File: src/rtl/fixed2float_seq.sv
// Sequential fixed-point to IEEE754 single-precision converter.
// Normalises one bit per cycle, then rounds to nearest-even; valid/ready on both sides.
module fixed2float_seq #(
  parameter int INT_W  = 32,
  parameter int FRAC_W = 32,
  parameter bit SIGNED = 1'b0
) (
  input  logic                                      clk,
  input  logic                                      rst,
  input  logic                                      in_valid,
  output logic                                      in_ready,
  input  logic [INT_W-1:0]                          integer_part,
  input  logic [(FRAC_W > 0 ? FRAC_W : 1)-1:0]      fractional_part,
  output logic                                      out_valid,
  input  logic                                      out_ready,
  output logic [31:0]                               ieee754_output,
  output logic                                      inexact,
  output logic                                      overflow
);

  localparam int W = INT_W + FRAC_W;

  typedef enum logic [1:0] {IDLE, NORM, ROUND, DONE} state_t;

  state_t             r_state;
  state_t             w_next;
  logic [W-1:0]       r_m;
  logic signed [9:0]  r_e;
  logic               r_sign;
  logic [31:0]        r_out;
  logic               r_inexact;
  logic               r_overflow;

  logic [W-1:0]       w_in;
  logic [W-1:0]       w_mag;
  logic               w_neg;
  logic               w_zero;
  logic [22:0]        w_mant;
  logic               w_guard;
  logic [W-1:0]       w_low;
  logic               w_sticky;
  logic               w_up;
  logic [23:0]        w_sum;
  logic signed [9:0]  w_e_rnd;
  logic               w_ovf;

  // A zero-width fraction still has a 1-bit port; it carries no value.
  generate
    if (FRAC_W == 0) begin : g_no_frac
      logic w_unused_frac;
      assign w_unused_frac = ^fractional_part;
      assign w_in          = integer_part;
    end else begin : g_frac
      assign w_in = {integer_part, fractional_part};
    end
  endgenerate

  assign w_neg  = SIGNED && w_in[W-1];
  assign w_mag  = w_neg ? (~w_in) + W'(1) : w_in;
  assign w_zero = (w_mag == '0);

  // Shifting out the top 25 bits leaves exactly the sticky field, empty when W == 25.
  assign w_mant   = r_m[W-2 -: 23];
  assign w_guard  = r_m[W-25];
  assign w_low    = r_m << 25;
  assign w_sticky = |w_low;
  assign w_up     = w_guard & (w_sticky | w_mant[0]);
  assign w_sum    = {1'b0, w_mant} + 24'(w_up);
  assign w_e_rnd  = r_e + $signed({9'd0, w_sum[23]});
  assign w_ovf    = (w_e_rnd >= 10'sd255);

  // NOTE: sequential state uses non-blocking assignments so every register
  // samples the pre-edge values, independent of statement order.
  always_ff @(posedge clk or posedge rst) begin
    if (rst) r_state <= IDLE;
    else     r_state <= w_next;
  end

  // NOTE: every output of this block is given a default first, so no path
  // through the case leaves a signal unassigned and no latch is inferred.
  always_comb begin
    w_next    = r_state;
    in_ready  = 1'b0;
    out_valid = 1'b0;
    unique case (r_state)
      IDLE: begin
        in_ready = 1'b1;
        if (in_valid) w_next = w_zero ? DONE : NORM;
      end
      NORM:  if (r_m[W-1]) w_next = ROUND;
      ROUND: w_next = DONE;
      DONE: begin
        out_valid = 1'b1;
        if (out_ready) w_next = IDLE;
      end
      default: w_next = IDLE;
    endcase
  end

  always_ff @(posedge clk or posedge rst) begin
    if (rst) begin
      r_m        <= '0;
      r_e        <= '0;
      r_sign     <= 1'b0;
      r_out      <= '0;
      r_inexact  <= 1'b0;
      r_overflow <= 1'b0;
    end else begin
      unique case (r_state)
        IDLE: begin
          if (in_valid) begin
            r_m    <= w_mag;
            r_e    <= 10'(INT_W + 126);
            r_sign <= w_neg;
            if (w_zero) begin
              r_out      <= '0;
              r_inexact  <= 1'b0;
              r_overflow <= 1'b0;
            end
          end
        end
        NORM: begin
          if (!r_m[W-1]) begin
            r_m <= r_m << 1;
            r_e <= r_e - 10'sd1;
          end
        end
        ROUND: begin
          r_inexact  <= w_guard | w_sticky;
          r_overflow <= w_ovf;
          r_out      <= w_ovf ? {r_sign, 8'hFF, 23'h0} : {r_sign, w_e_rnd[7:0], w_sum[22:0]};
        end
        default: ;
      endcase
    end
  end

  assign ieee754_output = r_out;
  assign inexact        = r_inexact;
  assign overflow       = r_overflow;

endmodule
File: config.mk
export PLATFORM = asap7
export DESIGN_NAME = fixed2float_seq
export DESIGN_NICKNAME = d
export VERILOG_FILES = /design/src/rtl/fixed2float_seq.sv
export SDC_FILE = /design/constraint.sdc
export NUM_CORES = 1
export LEC_CHECK = 0
export ABC_CLOCK_PERIOD_IN_PS = 1340
export BUFFER_PORTS_ARGS = -buffer_cell BUFx2_ASAP7_75t_R
export CAP_MARGIN = 15
export CORE_ASPECT_RATIO = 1.5
export CORE_MARGIN = 1
export CORE_UTILIZATION = 60
export CORNER = WC
export CTS_CLUSTER_DIAMETER = 5
export CTS_CLUSTER_SIZE = 30
export DETAILED_ROUTE_END_ITERATION = 10
export GPL_TIMING_DRIVEN = 0
export PLACE_DENSITY_LB_ADDON = 0.1
export SLEW_MARGIN = 10
export SYNTH_ARGS = -nofsm -noshare
export SYNTH_HDL_FRONTEND = slang
export SYNTH_SLANG_ARGS = --single-unit
File: constraint.sdc
# times in ps, capacitances in fF
create_clock -name clk -period 1340 [get_ports clk]
set_input_delay 67 -clock clk [delete_from_list [all_inputs] [get_ports clk]]
set_output_delay 67 -clock clk [all_outputs]
set_load 2 [all_outputs]
After elaboration in Yosys (flattened, before gate mapping)
Cells that the tools add are included.

Register bits after elaboration: 110. Input bits: 68. Word-level logic and storage cells: 52.

Equality and inequality tests: 8. Bitwise gates (word level): 3. Muxes and demuxes: 21. $lt $le $gt $ge: 1. Reduce and logical (&&, ||, !) cells: 9. Add/sub/neg operators: 3.

Operator list (count): 2-to-1 mux 64 bit (2); one-hot mux 64 bit (2 select lines) (1); zero test 64 bit (1); 2-to-1 mux 32 bit (2); one-hot mux 32 bit (2 select lines) (1); OR reduction 39 bit (1); 2-to-1 mux 31 bit (1); adder 23 x 1 -> 24 bit (1); 2-to-1 mux 10 bit (2); one-hot mux 10 bit (2 select lines) (1); adder 10 x 2 -> 10 bit (1); greater-or-equal comparator 10 x 9 -> 1 bit (second input constant) (1); != test 2 bit (second input constant) (5); subtractor 10 x 2 -> 10 bit (second input constant) (1); AND reduction 3 bit (3); 2-to-1 mux 2 bit (4); one-hot mux 2 bit (4 select lines) (1); == test 2 bit (second input constant) (2); 2-to-1 mux 1 bit (4); one-hot mux 1 bit (2 select lines) (2); nonzero test 2 bit (2); == test 2 x 1 -> 1 bit (second input constant) (1); zero test 2 bit (1); bitwise OR 1 bit (2); 2 further kinds (2).

Logic depth before layout (Yosys ltp)
Gate-level depths: netlist (run 1).

Word-level depth: 8. Mapped depth: 9. Depth with buffers taken out: 6.

Worst setup path after synthesis (run 1)
No wires, ideal clock.

Path type: reg-to-reg. Start: register r_m[39]. End: register r_out[0], in the netlist ieee754_output[0]. Period minus slack after synthesis: 560.4 ps. Path slack: 779.6 ps. Stages on the path, launching flop included: 10. Arrival time: 527.5 ps. Path through: DFFASRHQNx1 > OR5x2 > OR2x6 > OR3x1 > BUFx6f > OA211x2 > NOR3x2 > BUFx6f > AO32x1 > BUFx3.

Longest elaborated chain between the ends: 6.

Ends and longest elaborated chain: from (decl) (RTL line 27) `logic [W-1:0] r_m;`; from (signal assigned) (RTL line 112) `r_m <= w_mag;`; from (signal assigned) (RTL line 124) `r_m <= r_m << 1;`; bitwise AND 1 bit (*) (RTL line 67) `assign w_up = w_guard & (w_sticky | w_mant[0]);`; adder 23 x 1 -> 24 bit (*) (RTL line 68) `assign w_sum = {1'b0, w_mant} + 24'(w_up);`; adder 10 x 2 -> 10 bit (RTL line 69) `assign w_e_rnd = r_e + $signed({9'd0, w_sum[23]});`; greater-or-equal comparator 10 x 9 -> 1 bit (RTL line 70) `assign w_ovf = (w_e_rnd >= 10'sd255);`; 2-to-1 mux 31 bit (*) (RTL line 131) `r_out <= w_ovf ? {r_sign, 8'hFF, 23'h0} : {r_sign, w_e_rnd[7:0], w_sum[22:0]};`; one-hot mux 32 bit (2 select lines) (*) (RTL line 109) `unique case (r_state)`; to (signal assigned) (RTL line 131); to (decl) (RTL line 30) `logic [31:0] r_out;`.

Mark *: on every way between the ends. The rest lies on a longest branch, timed or not. A chain may end at the register's enable or synchronous reset.

Final worst setup path (run 1)
Start: register r_m[39]. End: register r_out[19], in the netlist ieee754_output[19].

The elaborated chain is that of the path after synthesis.

==> results of run 1 <==
how the worst min path moves through the flow:
stage,start,to,depth (start not counted)
finish,fractional_part[15],r_m[15],2
global route,fractional_part[18],r_m[18],2
CTS,in_valid,r_m[63],3
detailed placement,rst,r_m[32],2
global placement,r_m[63],r_m[63],1
floorplan,in_valid,r_m[63],2
layout make-up:
cell class	instances	area, µm²	share of cell area
tap	108	3.15	0.0291
multi-input combinational	326	37.5	0.346
timing repair buffer	127	10.0	0.0924
sequential	109	41.3	0.382
clock buffer	14	1.59	0.0147
clock inverter	2	0.190	0.00175
tie	110	4.81	0.0444
buffer	60	5.04	0.0466
inverter	107	4.72	0.0436
cell usage after synthesis, types with 2 or more instances:
master and count:
OAI21x1_ASAP7_75t_R 8, OR5x2_ASAP7_75t_R 2, NAND2x1_ASAP7_75t_R 6, AND4x1_ASAP7_75t_R 8
AO21x1_ASAP7_75t_R 10, INVx1_ASAP7_75t_R 107, OR2x2_ASAP7_75t_R 8, AO32x1_ASAP7_75t_R 23
AO221x1_ASAP7_75t_R 70, OR3x1_ASAP7_75t_R 18, OR2x4_ASAP7_75t_R 2, BUFx2_ASAP7_75t_R 34
OR4x1_ASAP7_75t_R 16, OR4x2_ASAP7_75t_R 4, XNOR2x2_ASAP7_75t_R 18, OR5x1_ASAP7_75t_R 9
AND5x1_ASAP7_75t_R 7, BUFx3_ASAP7_75t_R 21, OA21x2_ASAP7_75t_R 6, XOR2x2_ASAP7_75t_R 7
NOR3x1_ASAP7_75t_R 3, AND3x1_ASAP7_75t_R 7, AOI21x1_ASAP7_75t_R 2, NOR2x1_ASAP7_75t_R 72
AND2x2_ASAP7_75t_R 12, BUFx6f_ASAP7_75t_R 5, DFFASRHQNx1_ASAP7_75t_R 109
through the flow:
stage / worst slack [ps] / hold slack [ps] / area [µm²]
floorplan: 760 / 76.8 / 93.3
detailed placement: 746 / 84.3 / 105
CTS: 736 / 0.133 / 107
finish: 735 / 4.70 / 108
global route: 723 / 0.109 / 108
global placement: 606 / 91.5 / 104
critical path, delay by kind of cell (launching register included):
| kind | cells | cell delay, ps |
|---|---|---|
| AOI/OAI and AO/OA | 2 | 99 |
| DFF | 1 | 136 |
| and+or+nand+nor | 4 | 242 |
| buffers and inverters | 3 | 97 |
layer usage:
metal,vias to the layer above,part of all wire,track usage
M7,-,0,0
M6,0,0,0
M5,0,0.035,0.0340
M4,69,0.11,0.0309
M3,520,0.55,0.268
M2,3740,0.30,0.241
M1,2481,-,-
state kept, by name, indices dropped and copies added (netlist names):
name / flops
ieee754_output: 31
inexact: 1
r_state: 2
r_e: 10
r_m: 64
overflow: 1
cells by family (layout without fill, tap and decap cells):
| family | after synthesis | count (layout) | share of synthesized area |
|---|---|---|---|
| flip-flops | 109 | 109 | 0.466 |
| AO/OA/AOI/OAI | 124 | 124 | 0.185 |
| buffers and inverters | 167 | 310 | 0.110 |
| AND/OR/NAND/NOR | 177 | 177 | 0.193 |
| other | 2 | 110 | 0.000987 |
| XOR/XNOR | 25 | 25 | 0.0453 |
power groups by stage:
| stage | clock [W] | sequential (W) | combinational, W |
|---|---|---|---|
| 2_1_floorplan | 0 | 0.000149 | 0.000151 |
| 3_3_place_gp | 0 | 0.000153 | 0.000179 |
| 3_5_place_dp | 0 | 0.000153 | 0.000184 |
| 4_1_cts | 0.0000410 | 0.000151 | 0.000184 |
| 5_1_grt | 0.0000430 | 0.000154 | 0.000194 |
| 6_report | 0.0000412 | 0.000151 | 0.000186 |
cell usage in the layout, fill, tap and decap left out, drive strengths merged:
cell type  count
AND2          12
AND3           7
AND4           8
AND5           7
AO21          11
AO221         70
AO31           1
AO32          23
AOI21          2
AOI22          1
BUF          201
DFFASRHQN    109
INV          109
NAND2          6
NOR2          72
NOR3           4
OA21           6
OA211          1
OA31           1
OAI21          8
OR2           11
OR3           19
OR4           20
OR5           11
TIEHI        109
TIELO          1
XNOR2         18
XOR2           7
repair_timing:
action                    4_1_cts  5_1_grt
hold endpoints to repair       10       19
gates resized for setup         0        0
hold buffers                    3       19
==> flow_summary_export.csv, run 1 <==
group,metric,value,unit
outcome,run_status,"complete, no violations",
power_and_ir_drop,static-leakage-power,974,nW
worst_setup_path,crit_required,1410,ps
routing,first_iter_violations,282,
worst_setup_path,cpPeakStageDelay,136,ps
routing,routed-wl-m4,216,µm
routing,route.detailed.drc,0,
routing,vias,6810,
logic_synthesis,ys_ff_latch,109,
worst_setup_path,cp_cell_sequence,"OR5x2, OR2x6, OR3x1, BUFx6f, OA211x2, NOR3x2, BUFx6f, AO32x1, BUFx3",
sta,finalHoldViolations,0,
routing,routedLengthm2,592,µm
sta,final.min_clock_period,605,ps
final_layout,postLayoutCoreUtil,0.752,
logic_synthesis,synth.area.top_cells,"DFFASRHQNx1_ASAP7_75t_R 47%, AO221x1_ASAP7_75t_R 12%, NOR2x1_ASAP7_75t_R 7.1%",
power_and_ir_drop,net-switching-power,0.000142,W
placement,gp_congestion,0.588,
final_layout,fin_cells,963,
sta,worst_margin_pin_slew,101,ps
clock_tree,max-clock-path-buffers,2,
logic_synthesis,async_set_or_reset_flop_fraction_in_the_synthesized_netlist,1.00,
clock_tree,h_tree_lvl_count,3,
logic_synthesis,postSynth.topFlopCell,"DFFASRHQNx1_ASAP7_75t_R",
sta,clock_skew,7.72,ps
die,rows,54,
sta,fmaxAchievable,1650,MHz
sta,grt_setup_unrepaired,"no",
final_layout,final.fill_count,749,
sta,fin_tns_setup,0,ps
worst_setup_path,critical_path.startpoint,"r_m[39]",
die,floorplan.initialDensity,0.615,
global_routing,global_route_wire_length_before_repair,3040,µm
clock_tree,tritoncts.num_buffers,9,
routing,wl,1950,µm
power_and_ir_drop,pwr-share-seq,0.400,
sta,min_period_over_period,0.452,
logic_synthesis,yosys.cell_types.count,37,
global_routing,track_usage,0.118,
worst_setup_path,reg2reg_slack,735,ps
global_routing,overflow,0,
worst_setup_path,reg2regPathDepth,9,
logic_synthesis,post-synth-top-area-fraction,0.466,
global_routing,grt_max_degree,37,
die,ioPinCount,104,
logic_synthesis,synth.yosys.warnings,1,
sta,finalMaxSlewViolations,0,
worst_setup_path,data_arrival_critical_path,675,ps
routing,wire_per_inst,2.02,µm
final_layout,flow.area_growth_from_synthesis,22.2,%
die,core,144,µm²
final_layout,drive_gt1_frac,0.316,
logic_synthesis,syn_avg_cell_area,0.147,µm²
global_routing,first_global_vias,6451,
clock_tree,clock_tree_from_tritoncts,"done",
placement,place.detailed.hpwl,1550,µm
routing,drt-vias-per-instance,7.07,
worst_setup_path,timing.critical_path.to,"ieee754_output[19]",
job,max-cap-violations,0,
power_and_ir_drop,int_power,0.000236,W
sta,finalSetupViolCount,0,
worst_setup_path,worst_setup_path_start_kind,"register",
worst_setup_path,crit_fanout,10,
clock_tree,clkSlewWorstSetupHoldPaths,45,ps
placement,dp_cells,925,
routing,drt.antenna.violating_nets,0,
sta,worst_slew_margin_rel,0.684,
worst_setup_path,worstReg2RegStart,"r_m[39]",
logic_synthesis,postSynthCellCount,604,
die,floorplan.die_area,201,µm²
die,die_width,11.9,µm
power_and_ir_drop,p_clk_frac,0.109,
routing,detail_route.first_pass.iterations,4,
power_and_ir_drop,max-vdd-ir-drop,0.00141,V
worst_setup_path,cp-end-kind,"register",
power_and_ir_drop,cellPowerDensity,3500,mW/mm²
clock_tree,clock-sinks,109,
worst_setup_path,timing.critical_path.mode_cell,"BUFx6f_ASAP7_75t_R",
logic_synthesis,post_synth_instance_area,88.6,µm²
final_layout,diodes,0,
logic_synthesis,synthDominantAreaCellType,"DFFASRHQNx1_ASAP7_75t_R",
worst_setup_path,criticalPathCategory,"register to register",
clock_tree,cts.repair_timing.setup_buffer_count,0,
clock_tree,root_buf_cell,"BUFx4_ASAP7_75t_R",
logic_synthesis,synth-seq-area-share,0.466,
clock_tree,clk-insertion-delay-late,98,ps
worst_setup_path,crit_slowest_cell,"DFFASRHQNx1_ASAP7_75t_R",
final_layout,fin_nets,918,
worst_setup_path,worstReg2RegEnd,"ieee754_output[19]",
placement,port-buffer-count,102,
power_and_ir_drop,power.share.combinational,0.491,
routing,m3_length,1070,µm
die,die-height,16.9,µm
hold_path,min_path_type,"primary input to register",
power_and_ir_drop,swShare,0.374,
power_and_ir_drop,fin_total_pwr,0.000379,W
No activity file was read; power rests on OpenSTA's default activity.
==> inputs of run 2 (changes only) <==
--- a/config.mk
+++ b/config.mk
@@ -5,12 +5,12 @@
 export SDC_FILE = /design/constraint.sdc
 export NUM_CORES = 1
 export LEC_CHECK = 0
-export ABC_CLOCK_PERIOD_IN_PS = 1340
+export ABC_CLOCK_PERIOD_IN_PS = 530
 export BUFFER_PORTS_ARGS = -buffer_cell BUFx2_ASAP7_75t_R
 export CAP_MARGIN = 15
 export CORE_ASPECT_RATIO = 1.5
 export CORE_MARGIN = 1
-export CORE_UTILIZATION = 60
+export CORE_UTILIZATION = 52
 export CORNER = WC
 export CTS_CLUSTER_DIAMETER = 5
 export CTS_CLUSTER_SIZE = 30
==> constraint.sdc (replaced) <==
# times in ps, capacitances in fF
create_clock -name clk -period 530 [get_ports clk]
set_input_delay 26.5 -clock clk [delete_from_list [all_inputs] [get_ports clk]]
set_output_delay 26.5 -clock clk [all_outputs]
set_load 2 [all_outputs]
==> run 2 against run 1 <==
  * The flow now finishes with violations (negative setup slack)
  * Sequential cell count unchanged
  * Die area up 13%
  * Global-route usage down 0.26 points
  * Maximum frequency up 12%
  * Clock power rose to 2.7 times the previous value
  * First-iteration DRC count up 6.0%
  * Worst hold slack better by 0.30 ps
  * Utilization down 3.8 points
  * Power rose to 2.6 times the previous value
  * Critical endpoint is now ieee754_output[22]
  * Largest cell class unchanged
  * Highest routed layer unchanged
==> flow_summary_export.csv, run 2 (synthesized netlist as in run 1, its figures left out) <==
group,metric,value,unit
final_layout,drive_gt1_frac,0.409,
routing,vias,7417,
power_and_ir_drop,static-leakage-power,1100,nW
final_layout,fin_cells,1102,
routing,detail_route.first_pass.iterations,4,
hold_path,min_from,"out_ready",
sta,fmaxAchievable,1860,MHz
die,rows,58,
worst_setup_path,crit_fanout,3,
power_and_ir_drop,max-vdd-ir-drop,0.00381,V
sta,finalMaxSlewViolations,0,
clock_tree,root_buf_cell,"BUFx4_ASAP7_75t_R",
die,die-height,18.0,µm
sta,worst_margin_pin_slew,197,ps
clock_tree,tritoncts.num_buffers,9,
power_and_ir_drop,fin_total_pwr,0.000971,W
die,core,166,µm²
clock_tree,max-clock-path-buffers,2,
die,floorplan.die_area,228,µm²
final_layout,commonest_cells_after_routing_fill_and_taps_aside,"302 x BUFx2_ASAP7_75t_R, 109 x DFFASRHQNx1_ASAP7_75t_R, 109 x TIEHIx1_ASAP7_75t_R",
routing,route.detailed.drc,0,
clock_tree,clock-sinks,109,
die,ioPinCount,104,
sta,min_period_over_period,1.02,
sta,final.min_clock_period,539,ps
worst_setup_path,data_arrival_critical_path,609,ps
sta,finalSetupViolCount,5,
routing,wl,2180,µm
global_routing,overflow,0,
worst_setup_path,critical_path.startpoint,"r_m[39]",
worst_setup_path,cp-end-kind,"register",
final_layout,fin_nets,1049,
clock_tree,clock_tree_from_tritoncts,"done",
placement,place.detailed.hpwl,1570,µm
worst_setup_path,crit_required,600,ps
sta,fin_tns_setup,-28.1,ps
worst_setup_path,worstReg2RegStart,"r_m[39]",
worst_setup_path,criticalPathCategory,"register to register",
routing,drt.antenna.violating_nets,0,
placement,gp_congestion,0.562,
routing,first_iter_violations,299,
sta,finalHoldViolations,0,
placement,port-buffer-count,102,
hold_path,min_path_type,"primary input to register",
final_layout,mostFrequentLayoutCell,"BUFx2_ASAP7_75t_R",
job,max-cap-violations,0,
die,floorplan.initialDensity,0.534,
sta,clock_skew,8.38,ps
outcome,run_status,"finished with violations",
final_layout,largest_register_ff_count,64,
worst_setup_path,worst_setup_path_start_kind,"register",
placement,dp_cells,932,
global_routing,track_usage,0.116,
power_and_ir_drop,cellPowerDensity,8210,mW/mm²
final_layout,diodes,0,
clock_tree,h_tree_lvl_count,3,
clock_tree,clk-insertion-delay-late,100,ps
sta,grt_setup_unrepaired,"yes",
clock_tree,clkSlewWorstSetupHoldPaths,51,ps
routing,drt-vias-per-instance,6.73,
die,die_width,12.7,µm
global_routing,first_global_vias,7093,
final_layout,flow.area_growth_from_synthesis,33.5,%
final_layout,stdcell_area,118,µm²
sta,worst_slew_margin_rel,0.383,
global_routing,global_route_wire_length_before_repair,3450,µm
outcome,failed_checks,"negative setup slack",
routing,wire_per_inst,1.97,µm
sta,finalWorstSetupSlack,-8.81,ps
global_routing,grt_max_degree,47,
placement,placed_area,105,µm²
final_layout,regMostFlops,"r_m",
==> run 2: cell types whose count changed in the layout (fill, tap and decap cells not counted), moves of 2 or more <==
cell,change
BUFx2_ASAP7_75t_R,+142
BUFx3_ASAP7_75t_R,-14
BUFx16f_ASAP7_75t_R,-2
INVx4_ASAP7_75t_R,-2
INVx6_ASAP7_75t_R,+2
==> run 2: per-layer routing <==
metal	wire, µm	track usage	vias to the layer above
M5	59	0.0283	0
M3	1220	0.269	572
M7	0	0	-
M2	682	0.243	4042
M1	-	-	2743
M6	0	0	0
M4	216	0.0195	60
==> run 2: layout make-up <==
type / instances / area [µm²]
multi-input cells: 326 / 37.5
inverters: 107 / 4.74
tie cells: 110 / 4.81
fillers: 866 / 47.5
flip-flops and latches: 109 / 41.3
clock inverters: 4 / 0.685
plain buffers: 41 / 3.40
well taps: 116 / 3.38
repair buffers: 277 / 21.0
clock buffers: 12 / 1.44
==> run 2: power by group <==
part	internal [W]	total (W)	switching [W]
clock	0.0000439	0.000110	0.0000665
combinational	0.000248	0.000495	0.000247
sequential	0.000308	0.000365	0.0000575
==> run 2: critical path: stages (launching register included) <==
cell	delay, ps
DFFASRHQNx1_ASAP7_75t_R	103
OR5x2_ASAP7_75t_R	97
OR2x6_ASAP7_75t_R	47
BUFx2_ASAP7_75t_R	34
OR3x1_ASAP7_75t_R	54
OR4x1_ASAP7_75t_R	63
XOR2x2_ASAP7_75t_R	52
AO32x1_ASAP7_75t_R	34
BUFx2_ASAP7_75t_R	27
==> run 2: timing repair <==
item | 4_1_cts | 5_1_grt
hold buffers | 135 | 0
endpoints found under the setup margin | 32 | 62
resized for setup | 5 | 5
pin swaps | 27 | 13
cloned | 2 | 0
endpoints found under the hold margin | 97 | 0
setup buffers | 26 | 10
==> run 2: path summary, 6_finish.rpt <==
| path | slack (ps) | to | depth (start not counted) |
|---|---|---|---|
| min in group asynchronous | 9 | r_m[60] | 5 |
| hold reg to reg | 96 | r_m[63] | 1 |
| hold / removal | 5 | r_state[1] | 5 |
| max in group asynchronous | 383 | r_m[0] | 6 |
| setup / recovery | -9 | ieee754_output[22] | 8 |
| setup reg to reg | -9 | ieee754_output[22] | 8 |
==> run 2: stage by stage <==
step / hold slack, ps / utilization / worst slack (ps)
after floorplan: 36.3 / - / -30.4
after global placement: 67.2 / 0.628 / -61.9
after detailed placement: 61.8 / 0.633 / -65.9
after CTS: 2.53 / 0.710 / -19.5
after global routing: 3.59 / 0.714 / -17.3
final: 5.00 / 0.714 / -8.81
==> inputs of run 3 (changes only) <==
--- a/config.mk
+++ b/config.mk
@@ -16,7 +16,7 @@
 export CTS_CLUSTER_SIZE = 30
 export DETAILED_ROUTE_END_ITERATION = 10
 export GPL_TIMING_DRIVEN = 0
-export PLACE_DENSITY_LB_ADDON = 0.1
+export PLACE_DENSITY = 0.82
 export SLEW_MARGIN = 10
 export SYNTH_ARGS = -nofsm -noshare
 export SYNTH_HDL_FRONTEND = slang
==> run 3 against run 2 <==
  * The run still ends with negative setup slack unresolved
  * Sequential share of layout area rose by 0.23 points
  * First-iteration DRC count rose by 24%
  * Critical path depth fell by 1
  * Combinational power fell by 2%
  * Clock power fell by 4%
  * Cell count fell by 0.73%
  * Power fell by 0.85%
  * Clock-buffer cell count fell by 1
  * Die area did not move
  * Clock skew fell by 0.43 ps
  * Design area fell by 0.67%
  * Maximum frequency rose by 1.0%
  * Critical endpoint is now ieee754_output[12]
  * Largest power group unchanged
==> flow_summary_export.csv, run 3 (synthesized netlist as in run 1, its figures left out) <==
group,metric,value,unit
routing,drt.antenna.violating_nets,0,
global_routing,track_usage,0.122,
worst_setup_path,criticalPathCategory,"register to register",
sta,finalSetupViolCount,4,
placement,gp_congestion,0.554,
final_layout,fin_nets,1041,
sta,finalMaxSlewViolations,0,
final_layout,mostFrequentLayoutCell,"BUFx2_ASAP7_75t_R",
power_and_ir_drop,net-switching-power,0.000375,W
worst_setup_path,timing.critical_path.mode_cell,"OR5x2_ASAP7_75t_R",
power_and_ir_drop,max-vdd-ir-drop,0.00329,V
sta,fmaxAchievable,1880,MHz
global_routing,overflow,0,
final_layout,fin_cells,1094,
power_and_ir_drop,cellPowerDensity,8200,mW/mm²
routing,routedLengthm2,650,µm
power_and_ir_drop,p_clk_frac,0.110,
worst_setup_path,data_arrival_critical_path,606,ps
sta,finalHoldViolations,0,
final_layout,diodes,0,
final_layout,drive_gt1_frac,0.404,
routing,vias,7481,
sta,grt_setup_unrepaired,"yes",
hold_path,min_path_type,"primary input to register",
worst_setup_path,cp-end-kind,"register",
routing,first_iter_violations,372,
clock_tree,clock_tree_from_tritoncts,"done",
die,ioPinCount,104,
worst_setup_path,cpPeakStageDelay,105,ps
worst_setup_path,cp_cell_sequence,"OR5x2, BUFx3, OR5x2, OR3x1, BUFx2, XNOR2x2, AO32x1",
final_layout,commonest_cells_after_routing_fill_and_taps_aside,"293 x BUFx2_ASAP7_75t_R, 109 x DFFASRHQNx1_ASAP7_75t_R, 109 x TIEHIx1_ASAP7_75t_R",
power_and_ir_drop,power.share.combinational,0.506,
clock_tree,max-clock-path-buffers,2,
power_and_ir_drop,int_power,0.000587,W
worst_setup_path,worst_setup_path_start_kind,"register",
clock_tree,clkSlewWorstSetupHoldPaths,49,ps
die,die-height,18.0,µm
placement,place.detailed.hpwl,1600,µm
clock_tree,clock-sinks,109,
global_routing,global_route_wire_length_before_repair,3620,µm
power_and_ir_drop,swShare,0.390,
clock_tree,tritoncts.num_buffers,9,
outcome,run_status,"finished with violations",
worst_setup_path,crit_required,603,ps
worst_setup_path,crit_fanout,4,
final_layout,regMostFlops,"r_m",
routing,detail_route.first_pass.iterations,4,
die,core,166,µm²
global_routing,grt_max_degree,40,
final_layout,final.fill_count,750,
sta,worst_slew_margin_rel,0.646,
die,floorplan.die_area,228,µm²
sta,final.min_clock_period,533,ps
outcome,failed_checks,"negative setup slack",
routing,route.detailed.drc,0,
die,die_width,12.7,µm
worst_setup_path,reg2reg_slack,-3,ps
placement,placed_area,105,µm²
clock_tree,clk-insertion-delay-late,100,ps
sta,finalWorstSetupSlack,-3.32,ps
placement,dp_cells,932,
final_layout,postLayoutCoreUtil,0.709,
final_layout,stdcell_area,118,µm²
die,rows,58,
final_layout,largest_register_ff_count,64,
clock_tree,root_buf_cell,"BUFx4_ASAP7_75t_R",
clock_tree,h_tree_lvl_count,3,
routing,routed-wl-m4,262,µm
routing,wl,2270,µm
die,floorplan.initialDensity,0.534,
routing,drt-vias-per-instance,6.84,
power_and_ir_drop,static-leakage-power,1090,nW
sta,clock_skew,7.95,ps
sta,worst_margin_pin_slew,113,ps
global_routing,first_global_vias,7352,
sta,min_period_over_period,1.01,
placement,port-buffer-count,102,
final_layout,flow.area_growth_from_synthesis,32.6,%
job,max-cap-violations,0,
worst_setup_path,crit_slowest_cell,"DFFASRHQNx1_ASAP7_75t_R",
placement,pre_cts_ws,-69.5,ps
routing,m3_length,1290,µm
routing,wire_per_inst,2.07,µm
power_and_ir_drop,pwr-share-seq,0.384,
-- run 3: cell count changes in the layout (fill, tap and decap cells not counted), sizes merged --
cell  delta
INV      +1
BUF      -9
-- run 3: power groups by stage --
stage	Clock [W]	Combinational, W	Sequential (W)
floorplan	0	0.000380	0.000375
global placement	0	0.000452	0.000386
detailed placement	0	0.000464	0.000387
CTS	0.000106	0.000478	0.000366
global route	0.000111	0.000508	0.000374
finish	0.000106	0.000487	0.000369
-- run 3: worst paths after layout --
check,cells after the start,to,from
max in group asynchronous,7,r_e[0],rst
min reg2reg,1,r_m[63],r_m[63]
min,4,r_m[0],fractional_part[0]
max reg2reg,7,ieee754_output[12],r_m[39]
min in group asynchronous,5,ieee754_output[10],rst
max,7,ieee754_output[12],r_m[39]
-- run 3: layout make-up --
type	instances	area (µm²)	area share
Tap cell	116	3.38	0.0288
Clock buffer	11	1.30	0.0110
Inverter	107	4.74	0.0403
Multi-Input combinational cell	326	37.5	0.319
Tie cell	110	4.81	0.0409
Timing Repair Buffer	273	20.7	0.176
Clock inverter	5	0.700	0.00596
Sequential cell	109	41.3	0.352
Buffer	37	3.03	0.0258
-- run 3: timing repair --
item                       4_1_cts  5_1_grt
pin swaps                       23       17
setup buffers                   31        2
gates cloned                     2        0
hold endpoints to repair       102        0
hold buffers                   135        0
gates resized for setup          7        5
setup endpoints to repair       32       48
-- run 3: metal layers --
layer | global-route usage | part of all wire | up-vias
M1 | - | - | 2727
M4 | 0.0269 | 0.12 | 73
M2 | 0.243 | 0.29 | 4026
M3 | 0.288 | 0.57 | 655
M5 | 0.0316 | 0.031 | 0
M7 | 0 | 0 | -
M6 | 0 | 0 | 0
-- run 3: metrics by stage --
stage	setup TNS [ps]	hold WS, ps	total power, W
after floorplan	-622	36.3	0.000755
after global placement	-1433	67.4	0.000838
after detailed placement	-1595	61.5	0.000852
after CTS	-152	5.68	0.000950
after global routing	-105	2.25	0.000992
final	-7.02	7.74	0.000963
-- run 3: critical path: cells and delay by family, from the launching register on --
kind / cells / cell delay [ps]
xor gates and xnor gates: 1 / 42
buffers and inverters: 2 / 78
AOI/OAI and AO/OA: 1 / 36
DFF: 1 / 105
and+or+nand+nor: 3 / 246
